**src/rtl/sc_display_scan_controller_if.sv**
```systemverilog
// Signal bundle between the scan controller and whatever drives its digit
// values and consumes its decoder/encoder outputs.
interface sc_display_scan_controller_if #(
  parameter int DATAWIDTH_SELECTION = 3,
  parameter int DATAWIDTH_DIGIT     = 4,
  parameter int NUM_DIGITS          = 4
);

  logic                                  SC_SCAN_Enable_In;
  logic [NUM_DIGITS-1:0]                 SC_SCAN_DigitMask_In;
  logic [NUM_DIGITS*DATAWIDTH_DIGIT-1:0] SC_SCAN_Data_In;
  logic [DATAWIDTH_SELECTION-1:0]        SC_SCAN_Selection_Out;
  logic [DATAWIDTH_DIGIT-1:0]            SC_SCAN_DigitData_Out;
  logic [1:0]                            SC_SCAN_ActiveDigit_Out;
  logic                                  SC_SCAN_FrameStart_Out;

  // Side that supplies enable, mask and digit values and observes the scan.
  modport master (
    output SC_SCAN_Enable_In,
    output SC_SCAN_DigitMask_In,
    output SC_SCAN_Data_In,
    input  SC_SCAN_Selection_Out,
    input  SC_SCAN_DigitData_Out,
    input  SC_SCAN_ActiveDigit_Out,
    input  SC_SCAN_FrameStart_Out
  );

  // The scan controller itself.
  modport slave (
    input  SC_SCAN_Enable_In,
    input  SC_SCAN_DigitMask_In,
    input  SC_SCAN_Data_In,
    output SC_SCAN_Selection_Out,
    output SC_SCAN_DigitData_Out,
    output SC_SCAN_ActiveDigit_Out,
    output SC_SCAN_FrameStart_Out
  );

endinterface

```
**src/rtl/sc_display_scan_controller.sv**
```systemverilog
// Time-multiplexed scan scheduler for a common-anode multi-digit display.
// Each digit gets a blanking gap followed by a fixed dwell; digit values
// come from a snapshot taken once per frame so a frame is always coherent.
// Every output is driven from a register so the digit lines never glitch.
module sc_display_scan_controller #(
  parameter int DATAWIDTH_SELECTION = 3,
  parameter int DATAWIDTH_DIGIT     = 4,
  parameter int NUM_DIGITS          = 4,
  parameter int DATAWIDTH_COUNTER   = 16,
  parameter int DWELL_CYCLES        = 50000,
  parameter int BLANK_CYCLES        = 500
) (
  input  logic                                SC_SCAN_CLOCK_50,
  input  logic                                SC_SCAN_RESET_InLow,
  sc_display_scan_controller_if.slave         scan_if
);

  typedef enum logic [1:0] {
    IDLE  = 2'd0,
    BLANK = 2'd1,
    SHOW  = 2'd2
  } scanState_t;

  localparam int SNAP_W = NUM_DIGITS * DATAWIDTH_DIGIT;

  localparam logic [DATAWIDTH_COUNTER-1:0]   BLANK_LAST = DATAWIDTH_COUNTER'(BLANK_CYCLES - 1);
  localparam logic [DATAWIDTH_COUNTER-1:0]   DWELL_LAST = DATAWIDTH_COUNTER'(DWELL_CYCLES - 1);
  localparam logic [1:0]                     LAST_IDX   = 2'(NUM_DIGITS - 1);
  localparam logic [DATAWIDTH_SELECTION-1:0] ALL_OFF    = '1;

  scanState_t                     state_q, state_d;
  logic [DATAWIDTH_COUNTER-1:0]   counter_q, counter_d;
  logic [1:0]                     idx_q, idx_d;
  logic [SNAP_W-1:0]              snapshot_q, snapshot_d;
  logic [DATAWIDTH_SELECTION-1:0] selection_q, selection_d;
  logic [DATAWIDTH_DIGIT-1:0]     digitData_q, digitData_d;
  logic                           frameStart_q, frameStart_d;

  // Register all state and the outputs; reset wins over every other input.
  always_ff @(posedge SC_SCAN_CLOCK_50) begin
    if (!SC_SCAN_RESET_InLow) begin
      state_q      <= IDLE;
      counter_q    <= '0;
      idx_q        <= '0;
      snapshot_q   <= '0;
      selection_q  <= ALL_OFF;
      digitData_q  <= '0;
      frameStart_q <= 1'b0;
    end else begin
      state_q      <= state_d;
      counter_q    <= counter_d;
      idx_q        <= idx_d;
      snapshot_q   <= snapshot_d;
      selection_q  <= selection_d;
      digitData_q  <= digitData_d;
      frameStart_q <= frameStart_d;
    end
  end

  // Next-state logic; outputs are derived from the next state so they line up with the state register.
  always_comb begin
    state_d      = state_q;
    counter_d    = counter_q;
    idx_d        = idx_q;
    snapshot_d   = snapshot_q;
    frameStart_d = 1'b0;
    selection_d  = ALL_OFF;
    digitData_d  = '0;

    case (state_q)
      IDLE: begin
        counter_d = '0;
        idx_d     = '0;
        if (scan_if.SC_SCAN_Enable_In) begin
          state_d      = BLANK;
          snapshot_d   = scan_if.SC_SCAN_Data_In;
          frameStart_d = 1'b1;
        end
      end
      BLANK: begin
        if (!scan_if.SC_SCAN_Enable_In) begin
          state_d   = IDLE;
          counter_d = '0;
          idx_d     = '0;
        end else if (counter_q == BLANK_LAST) begin
          state_d   = SHOW;
          counter_d = '0;
        end else begin
          counter_d = counter_q + 1'b1;
        end
      end
      SHOW: begin
        if (!scan_if.SC_SCAN_Enable_In) begin
          state_d   = IDLE;
          counter_d = '0;
          idx_d     = '0;
        end else if (counter_q == DWELL_LAST) begin
          state_d   = BLANK;
          counter_d = '0;
          if (idx_q == LAST_IDX) begin
            idx_d        = '0;
            snapshot_d   = scan_if.SC_SCAN_Data_In;
            frameStart_d = 1'b1;
          end else begin
            idx_d = idx_q + 2'd1;
          end
        end else begin
          counter_d = counter_q + 1'b1;
        end
      end
      default: begin
        state_d   = IDLE;
        counter_d = '0;
        idx_d     = '0;
      end
    endcase

    if ((state_d == SHOW) && scan_if.SC_SCAN_DigitMask_In[idx_d]) begin
      selection_d = {{(DATAWIDTH_SELECTION-2){1'b0}}, idx_d};
    end
    digitData_d = snapshot_d[idx_d*DATAWIDTH_DIGIT +: DATAWIDTH_DIGIT];
  end

  assign scan_if.SC_SCAN_Selection_Out   = selection_q;
  assign scan_if.SC_SCAN_DigitData_Out   = digitData_q;
  assign scan_if.SC_SCAN_ActiveDigit_Out = idx_q;
  assign scan_if.SC_SCAN_FrameStart_Out  = frameStart_q;

endmodule

```
**src/flat_wrapper.sv**
```systemverilog
// flat-port wrapper written by rule: the top's interface ports become plain ports
module sc_display_scan_controller_flat 
#(
  parameter int DATAWIDTH_SELECTION = 3,
  parameter int DATAWIDTH_DIGIT     = 4,
  parameter int NUM_DIGITS          = 4,
  parameter int DATAWIDTH_COUNTER   = 16,
  parameter int DWELL_CYCLES        = 50000,
  parameter int BLANK_CYCLES        = 500
)
  (SC_SCAN_CLOCK_50, SC_SCAN_RESET_InLow, scan_if_SC_SCAN_Enable_In, scan_if_SC_SCAN_DigitMask_In, scan_if_SC_SCAN_Data_In, scan_if_SC_SCAN_Selection_Out, scan_if_SC_SCAN_DigitData_Out, scan_if_SC_SCAN_ActiveDigit_Out, scan_if_SC_SCAN_FrameStart_Out);
  sc_display_scan_controller_if #(.DATAWIDTH_SELECTION(DATAWIDTH_SELECTION), .DATAWIDTH_DIGIT(DATAWIDTH_DIGIT), .NUM_DIGITS(NUM_DIGITS)) scan_if_i ();
  input  logic SC_SCAN_CLOCK_50;
  input  logic SC_SCAN_RESET_InLow;
  input wire logic [$bits(scan_if_i.SC_SCAN_Enable_In)-1:0] scan_if_SC_SCAN_Enable_In;
  input wire logic [$bits(scan_if_i.SC_SCAN_DigitMask_In)-1:0] scan_if_SC_SCAN_DigitMask_In;
  input wire logic [$bits(scan_if_i.SC_SCAN_Data_In)-1:0] scan_if_SC_SCAN_Data_In;
  output wire logic [$bits(scan_if_i.SC_SCAN_Selection_Out)-1:0] scan_if_SC_SCAN_Selection_Out;
  output wire logic [$bits(scan_if_i.SC_SCAN_DigitData_Out)-1:0] scan_if_SC_SCAN_DigitData_Out;
  output wire logic [$bits(scan_if_i.SC_SCAN_ActiveDigit_Out)-1:0] scan_if_SC_SCAN_ActiveDigit_Out;
  output wire logic [$bits(scan_if_i.SC_SCAN_FrameStart_Out)-1:0] scan_if_SC_SCAN_FrameStart_Out;
  assign scan_if_i.SC_SCAN_Enable_In = scan_if_SC_SCAN_Enable_In;
  assign scan_if_i.SC_SCAN_DigitMask_In = scan_if_SC_SCAN_DigitMask_In;
  assign scan_if_i.SC_SCAN_Data_In = scan_if_SC_SCAN_Data_In;
  assign scan_if_SC_SCAN_Selection_Out = scan_if_i.SC_SCAN_Selection_Out;
  assign scan_if_SC_SCAN_DigitData_Out = scan_if_i.SC_SCAN_DigitData_Out;
  assign scan_if_SC_SCAN_ActiveDigit_Out = scan_if_i.SC_SCAN_ActiveDigit_Out;
  assign scan_if_SC_SCAN_FrameStart_Out = scan_if_i.SC_SCAN_FrameStart_Out;
  sc_display_scan_controller #(.DATAWIDTH_SELECTION(DATAWIDTH_SELECTION), .DATAWIDTH_DIGIT(DATAWIDTH_DIGIT), .NUM_DIGITS(NUM_DIGITS), .DATAWIDTH_COUNTER(DATAWIDTH_COUNTER), .DWELL_CYCLES(DWELL_CYCLES), .BLANK_CYCLES(BLANK_CYCLES)) u_core (.SC_SCAN_CLOCK_50(SC_SCAN_CLOCK_50), .SC_SCAN_RESET_InLow(SC_SCAN_RESET_InLow), .scan_if(scan_if_i));
endmodule
```
**config.mk**
```make
export PLATFORM = asap7
export DESIGN_NAME = sc_display_scan_controller_flat
export DESIGN_NICKNAME = d
export VERILOG_FILES = /design/src/rtl/sc_display_scan_controller_if.sv /design/src/rtl/sc_display_scan_controller.sv /design/src/flat_wrapper.sv
export SDC_FILE = /design/constraint.sdc
export NUM_CORES = 1
export LEC_CHECK = 0
export BUFFER_PORTS_ARGS = -buffer_cell BUFx4_ASAP7_75t_R
export CAP_MARGIN = 10
export CORE_MARGIN = 1.5
export CORE_UTILIZATION = 49
export CORNER = WC
export CTS_CLUSTER_SIZE = 16
export DETAILED_ROUTE_END_ITERATION = 12
export PLACE_DENSITY_LB_ADDON = 0.25
export SLEW_MARGIN = 15
export SYNTH_ARGS = -nofsm -noshare
export SYNTH_HDL_FRONTEND = slang
export SYNTH_SLANG_ARGS = --single-unit
```
**constraint.sdc**
```tcl
# times in ps, capacitances in fF
create_clock -name SC_SCAN_CLOCK_50 -period 620 [get_ports SC_SCAN_CLOCK_50]
set_clock_uncertainty 15 [all_clocks]
set_input_delay 124 -clock SC_SCAN_CLOCK_50 [delete_from_list [all_inputs] [get_ports SC_SCAN_CLOCK_50]]
set_output_delay 124 -clock SC_SCAN_CLOCK_50 [all_outputs]
set_load 2 [all_outputs]
```
# After elaboration in Yosys (flattened, before gate mapping)
# Cells that the tools add are included.
[word_totals] elab_cells=50 out_inout_bits=10 regBits=44 inputBits=23
[classes] n_addsub=2 shift=1 n_reduce_logical=3 order_cmp=1 muxes=29 eq_ne=6
[ops] operator="$mux W16" n=8
[ops] operator="$pmux W16 S2" n=2
[ops] operator="$mux W2" n=9
[ops] operator="$add A16 B1 Y16 const B" n=1
[ops] operator="$eq A16 B16 Y1 const B" n=1
[ops] operator="$eq A16 B9 Y1 const B" n=1
[ops] operator="$shiftx A16 B5 Y4" n=1
[ops] operator="$eq A2 B2 Y1 const B" n=3
[ops] operator="$pmux W2 S3" n=1
[ops] operator="$mux W1" n=5
[ops] operator="$pmux W2 S2" n=1
[ops] operator="$lt A2 B3 Y1 const B" n=1
[ops] operator="$mux W3" n=1
[ops] operator="$add A2 B1 Y2 const B" n=1
[ops] operator="$bmux W1 S2" n=1
[ops] operator="$eq A2 B1 Y1 const B" n=1
[ops] operator="$logic_not A2 Y1" n=1
[ops] operator="$pmux W1 S2" n=1
[ops] operator="$reduce_and A2 Y1" n=1
[ops] operator="$logic_and A1 B1 Y1" n=1

# Logic depth before layout (Yosys ltp)
# Gate-level depths: netlist of the first run.
[depth] depth_word=9 depth_mapped=8 mapped_depth_nobuf=6

# Worst setup path after synthesis of the first run
# Ideal clock, no wire load.
[synth_path] path_kind="reg2reg" from="register u_core.counter_q[0]" to="register u_core.digitData_q[0] (netlist: u_core.scan_if.SC_SCAN_DigitData_Out[0])" synth_period_minus_slack_ps=529.9 arrival_time_ps=485.1 required_time_ps=575.2 path_slack_ps=90.1 path_buffers=2 setup_time_ps=29.8 path_stages_with_launch=9 cell_sequence="DFFHQNx1 > OR4x1 > BUFx6f > OR3x1 > OR4x1 > NAND2x2 > BUFx6f > AO221x1 > AO33x2"
[synth_via] elab_chain_len=5 word_cells_on_any_way=8 classes_between="eq/ne: 1; shift: 1; mux: 6"
[synth_lines] item="start: declaration" line="sc_display_scan_controller.sv:32" rtl="logic [DATAWIDTH_COUNTER-1:0] counter_q, counter_d;"
[synth_lines] item="start signal: assignment" line="sc_display_scan_controller.sv:51" rtl="counter_q <= counter_d;"
[synth_lines] item="$eq A16 B16 Y1 *" line="sc_display_scan_controller.sv:97" rtl="end else if (counter_q == DWELL_LAST) begin"
[synth_lines] item="$mux W16 / $mux W2 (equally long branches)" line="sc_display_scan_controller.sv:97"
[synth_lines] item="$mux W16 / $mux W2 (equally long branches)" line="sc_display_scan_controller.sv:93" rtl="if (!scan_if.SC_SCAN_Enable_In) begin"
[synth_lines] item="$pmux W16 S2 / $pmux W2 S2 (equally long branches)" line="sc_display_scan_controller.sv:70" rtl="case (state_q)"
[synth_lines] item="$shiftx A16 B5 Y4 *" line="sc_display_scan_controller.sv:121" rtl="digitData_d = snapshot_d[idx_d*DATAWIDTH_DIGIT +: DATAWIDTH_DIGIT];"
[synth_lines] item="end signal: assignment" line="sc_display_scan_controller.sv:55" rtl="digitData_q <= digitData_d;"
[synth_lines] item="end: declaration" line="sc_display_scan_controller.sv:36" rtl="logic [DATAWIDTH_DIGIT-1:0] digitData_q, digitData_d;"
# Mark *: on every way between the ends. The rest lies on a longest branch, timed or not.
# A chain may end at the register's enable or synchronous reset.

# Worst setup path in the final report of the first run
[layout_path] from="register u_core.counter_q[2]" to="register u_core.digitData_q[3] (netlist: u_core.scan_if.SC_SCAN_DigitData_Out[3])"
# Same word-level chain as after synthesis.

==> results of run 1 <==
-- per-layer routing --
layer,routed length (um),GRT usage (%),up-vias
M5,27,2.02,0
M6,0,0,0
M4,52,1.99,25
M7,0,0,-
M2,245,13.6,1245
M1,-,-,954
M3,258,10.4,124
-- worst max-delay path by stage --
stage / end / slack (ps) / cells after the start
floorplan: u_core.scan_if.SC_SCAN_DigitData_Out[0] / 90 / 8
global placement: u_core.scan_if.SC_SCAN_DigitData_Out[3] / 70 / 7
detailed placement: u_core.scan_if.SC_SCAN_DigitData_Out[3] / 64 / 7
CTS: u_core.scan_if.SC_SCAN_DigitData_Out[3] / 57 / 7
global route: u_core.scan_if.SC_SCAN_DigitData_Out[2] / 36 / 6
finish: u_core.scan_if.SC_SCAN_DigitData_Out[3] / 57 / 7
-- worst register-to-register path, delay by kind of cell (launching register included) --
kind / cells / stage delay (ps)
DFF: 1 / 109
AOI/OAI and AO/OA: 2 / 95
and+or+nand+nor: 4 / 269
buffers and inverters: 1 / 80
-- flip-flops by register name, summed over array words and instances (netlist names) --
| name | count |
|---|---|
| u_core.scan_if.SC_SCAN_Selection_Out | 3 |
| u_core.counter_q | 16 |
| u_core.scan_if.SC_SCAN_DigitData_Out | 4 |
| u_core.state_q | 2 |
| u_core.scan_if.SC_SCAN_ActiveDigit_Out | 2 |
| u_core.scan_if.SC_SCAN_FrameStart_Out | 1 |
| u_core.snapshot_q | 16 |
-- logic make-up after synthesis --
logic type,after synthesis,share of synthesized area [%]
compound gates,50,19.8
xor+xnor,3,1.46
buf+inv,35,6.88
flops,44,38.8
simple gates,117,33.0
-- layout by cell type (no fill, tap or decap), drive strengths merged, types with 2 or more instances in the layout --
master and n:
OAI21 2, BUF 42, NAND2 16, OR4 12, AO33 4, OR3 8
DFFHQN 44, AND3 18, AO21 7, AND2 27, INV 22, AND4 7
NOR2 16, OA211 2, XOR2 2, AO221 15, AO22 16, NAND3 3
OR2 7
-- area by class of cell --
type | instances | area, um2
clock buffer | 5 | 0.365
clock inverter | 2 | 0.146
fill | 344 | 26.4
inverter | 20 | 0.875
multi-input combinational | 170 | 17.9
sequential | 44 | 12.8
tap | 58 | 1.69
timing repair buffer | 37 | 3.63
-- metrics by stage --
step           cells  worst slack [ps]  hold slack, ps
6_report         336              56.5            59.6
4_1_cts          336              56.9            55.5
3_5_place_dp     329              63.8            88.8
5_1_grt          336              35.9            51.8
3_3_place_gp     329              69.9            86.6
2_1_floorplan    249              90.1            83.9
-- power breakdown --
group | internal (uW) | leakage, uW | switching, uW
Sequential | 67.9 | 0.117 | 0.828
Clock | 7.66 | 0.00684 | 21.0
Combinational | 7.86 | 0.336 | 5.84
==> flow_metrics.tcl, run 1 <==
set metrics [dict create \
    endpoint_kind "flop" \
    crit_start "u_core.counter_q[2]" \
    synth_area_leaders "DFFHQNx1 39%, AND2x2 7.1%, AO221x1 6.6%, AO22x1 6.4%, AND3x1 4.8%" \
    cts_resized 0 \
    finalSetupViolCount 0 \
    ys_seq_elements 44 \
    crit_required_ps 690 \
    grt.total_usage_pct 5.73 \
    cts_buffers 5 \
    grt_setup_unrepaired "false" \
    yosysSeqAreaShare_pct 38.8 \
    cp_cell_sequence "OR4x1 -> OR3x1 -> OR4x1 -> BUFx2 -> AND3x1 -> AO211x2 -> AO33x2" \
    first_pass_iters 4 \
    tritoncts "built" \
    path_delay_family "simple AND/OR/NAND/NOR gates" \
    final_max_slew_viol_count 0 \
    relSlewSlack_pct 44.8 \
    grt_overflow 0 \
    netlist_area_um2 33.1 \
    power_uw 112 \
    fp.coreArea_um2 63.8 \
    htreeDepth 2 \
    drc 0 \
    reg2reg_to "u_core.scan_if.SC_SCAN_DigitData_Out[3]" \
    worstHoldStart "scan_if_SC_SCAN_Enable_In" \
    routed_wl_um 584 \
    initial_core_util_pct 51.8 \
    root_buffer "BUFx2" \
    yosysMostFrequentCell "DFFHQNx1" \
    max_stage_delay_ps 109 \
    rows 29 \
    synth_ff_type "DFFHQNx1" \
    die_area_um2 126 \
    syn_to_final_growth_pct 13.4 \
    drive_gt1_share_pct 32.4 \
    synth_warnings 1 \
    dieWidth_um 11.2 \
    final_core_util_pct 58.7 \
    diodes 0 \
    worst_pin_slew_ps 176 \
    placed_cell_area_um2 37.0 \
    avgSynthCellArea_um2 0.133 \
    vias_per_cell 6.99 \
    boundaryPins 33 \
    reg2reg_depth 7 \
    grt_max_degree 34 \
    postCtsHoldBufs 0 \
    worstPathArrival_ps 634 \
    worst_setup_path_start_kind "flop" \
    clock_latency_ps 83 \
    max_freq_mhz 1770 \
    cts_setup_buffers 0 \
    nNetsFinal 301 \
    gp_congestion 0.529 \
    synth_top_area_share_pct 38.8 \
    crit_top_cell "OR4x1" \
    crit_type "reg2reg" \
    whs_path_depth 2 \
    grt_pass1_wl_um 949 \
    hold_violations 0 \
    drt_iter0_drc 73 \
    cp_max_fo 31 \
    synth.distinct_cells 30 \
    power.density_nw_per_um2 2980 \
    worstHoldPathType "in2reg" \
    final_area_um2 37.5 \
    io_buffers 32 \
    syn-num-nets 272 \
    min_period_ps 563 \
    finalCritPeriodShare_pct 90.9 \
    outcome "finished clean" \
    synth.largest_area_cell "DFFHQNx1" \
    static-leakage-power_uw 0.460 \
    synth_cells 249 \
    reg2reg_from "u_core.counter_q[2]" \
    async_reset_ff_share_pct 0 \
    cts.clk_slew.worst_paths_ps 62 \
    wl_per_cell_um 1.74 \
    synth_commonest_cells "44 x DFFHQNx1, 27 x AND2x2, 20 x INVx1, 18 x AND3x1" \
    cts.sinks 44 \
    clock_path_buffers 2 \
    regToRegSetupSlack_ps 57 \
    worst-path-buf-inv 1 \
    hold_end "u_core.state_q[0]" \
    dp_hpwl_um 413 \
    maxCapViolCount 0 \
    final.setup.tns_ps 0 \
    ir_worst_vdd_v 0.000818 \
    vias 2348 \
    grt_pass1_vias 2114 \
    antenna_left 0 \
    crit_path_top_delay_cell "DFFHQNx1" \
    dieHeight_um 11.2 \
]
No activity file was read; power rests on OpenSTA's default activity.
==> inputs of run 2 (changes only) <==
--- a/config.mk
+++ b/config.mk
@@ -7,6 +7,7 @@
 export LEC_CHECK = 0
 export BUFFER_PORTS_ARGS = -buffer_cell BUFx4_ASAP7_75t_R
 export CAP_MARGIN = 10
+export CORE_ASPECT_RATIO = 1.75
 export CORE_MARGIN = 1.5
 export CORE_UTILIZATION = 49
 export CORNER = WC
==> run 2 against run 1 <==
Die area rose by 1.5%; cell count rose by 6.0%; worst setup slack got worse by 3.9 ps; largest cell class unchanged; critical path depth did not move; global-route usage rose by 0.31 points; sequential power barely moved.
==> flow_metrics.tcl, run 2 (synthesized netlist as in run 1, its figures left out) <==
set metrics [dict create \
    grt_pass1_wl_um 1020 \
    whs_ps 55.5 \
    grt_overflow 0 \
    boundaryPins 33 \
    relSlewSlack_pct 48.9 \
    finalCritPeriodShare_pct 91.5 \
    dp.cells 348 \
    whs_path_depth 2 \
    max_stage_delay_ps 110 \
    hold_violations 0 \
    ir_worst_vdd_v 0.000807 \
    final_max_slew_viol_count 0 \
    finalSetupViolCount 0 \
    worstHoldPathType "in2reg" \
    min_period_ps 567 \
    reg2reg_depth 7 \
    dieHeight_um 13.9 \
    dpl_worst_slack_ps 67.4 \
    layout_commonest_cell "DFFHQNx1" \
    routed_wl_um 607 \
    gp_congestion 0.534 \
    fin_ws_ps 52.6 \
    dp_hpwl_um 456 \
    dieWidth_um 9.21 \
    root_buffer "BUFx2" \
    power.density_nw_per_um2 3030 \
    tritoncts "built" \
    worst_pin_slew_ps 163 \
    outcome "finished clean" \
    drive_gt1_share_pct 32.4 \
    clock_path_buffers 2 \
    wl_per_cell_um 1.71 \
    rows 39 \
    final_cell_count_no_fill 356 \
    final.setup.tns_ps 0 \
    diodes 0 \
    cts_resized 0 \
    die_area_um2 128 \
    drt_iter0_drc 88 \
    initial_core_util_pct 51.0 \
    worstPathArrival_ps 637 \
    vias_per_cell 6.56 \
    htreeDepth 2 \
    static-leakage-power_uw 0.462 \
    vias 2335 \
    grt_setup_unrepaired "false" \
    cts.sinks 44 \
    crit_path_top_delay_cell "DFFHQNx1" \
    antenna_left 0 \
    clock_latency_ps 86 \
    layout_common_cells "44 x DFFHQNx1, 32 x BUFx4, 27 x AND2x2, 20 x INVx1, 18 x AND3x1" \
    syn_to_final_growth_pct 15.4 \
    crit_required_ps 690 \
    grt_pass1_vias 2291 \
    maxCapViolCount 0 \
    drc 0 \
    fp.coreArea_um2 64.8 \
    cts_setup_buffers 0 \
    first_pass_iters 4 \
    io_buffers 32 \
    grt.total_usage_pct 6.05 \
    cts.clk_slew.worst_paths_ps 65 \
    regToRegSetupSlack_ps 53 \
    grt_max_degree 34 \
    cts_buffers 5 \
    crit_type "reg2reg" \
    cp_max_fo 31 \
    cp_cell_sequence "OR2x2 -> OR5x1 -> OR4x1 -> BUFx2 -> AND3x1 -> AO211x2 -> AO33x2" \
    postCtsHoldBufs 0 \
    nNetsFinal 300 \
    max_freq_mhz 1760 \
    endpoint_kind "flop" \
    worst_setup_path_start_kind "flop" \
]
## run 2: cell types whose count changed in the layout (fill, tap and decap cells not counted)
cell / before / now
INVx5: 0 / 1
BUFx4f: 0 / 1
INVx3: 2 / 1
BUFx2: 10 / 9
## run 2: layer usage
metal / up-vias / part of all wire, % / GRT usage [%] / wire (um)
M5: 0 / 5.4 / 2.95 / 33
M6: 0 / 0 / 0 / 0
M4: 27 / 6.3 / 1.54 / 38
M2: 1233 / 33 / 11.2 / 202
M3: 122 / 55 / 13.6 / 333
M7: - / 0 / 0 / 0
M1: 953 / - / - / -
## run 2: path summary, 6_finish.rpt
| kind | startpoint | to |
|---|---|---|
| min reg2reg | u_core.counter_q[3] | u_core.counter_q[3] |
| max | u_core.counter_q[9] | u_core.scan_if.SC_SCAN_DigitData_Out[3] |
| max reg2reg | u_core.counter_q[9] | u_core.scan_if.SC_SCAN_DigitData_Out[3] |
| min | scan_if_SC_SCAN_Enable_In | u_core.state_q[0] |
## run 2: power by group
| part | switching [uW] | total [uW] | internal [uW] |
|---|---|---|---|
| Sequential | 0.856 | 68.9 | 67.9 |
| Clock | 22.3 | 32.6 | 10.3 |
| Combinational | 5.80 | 14.0 | 7.86 |
| Total | 29.0 | 116 | 86.1 |
## run 2: metrics by stage
step	total power, uW	instance area, um2	utilization [%]
finish	116	38.1	58.8
global route	119	38.1	58.8
global placement	85.6	37.5	57.8
floorplan	81.4	33.1	-
detailed placement	85.6	37.5	57.8
CTS	116	38.1	58.8
## run 2: layout make-up
type | count | area [um2]
repair buffers | 36 | 3.56
clock inverters | 2 | 0.175
inverters | 20 | 0.875
flip-flops and latches | 44 | 12.8
well taps | 78 | 2.27
multi-input cells | 170 | 17.9
clock buffers | 6 | 0.481
fillers | 358 | 26.7
## run 2: critical path, delay by kind of cell (launching register included)
kind | cells | cell delay (ps)
simple gates | 4 | 266
compound gates | 2 | 94
buf+inv | 1 | 77
flops | 1 | 110
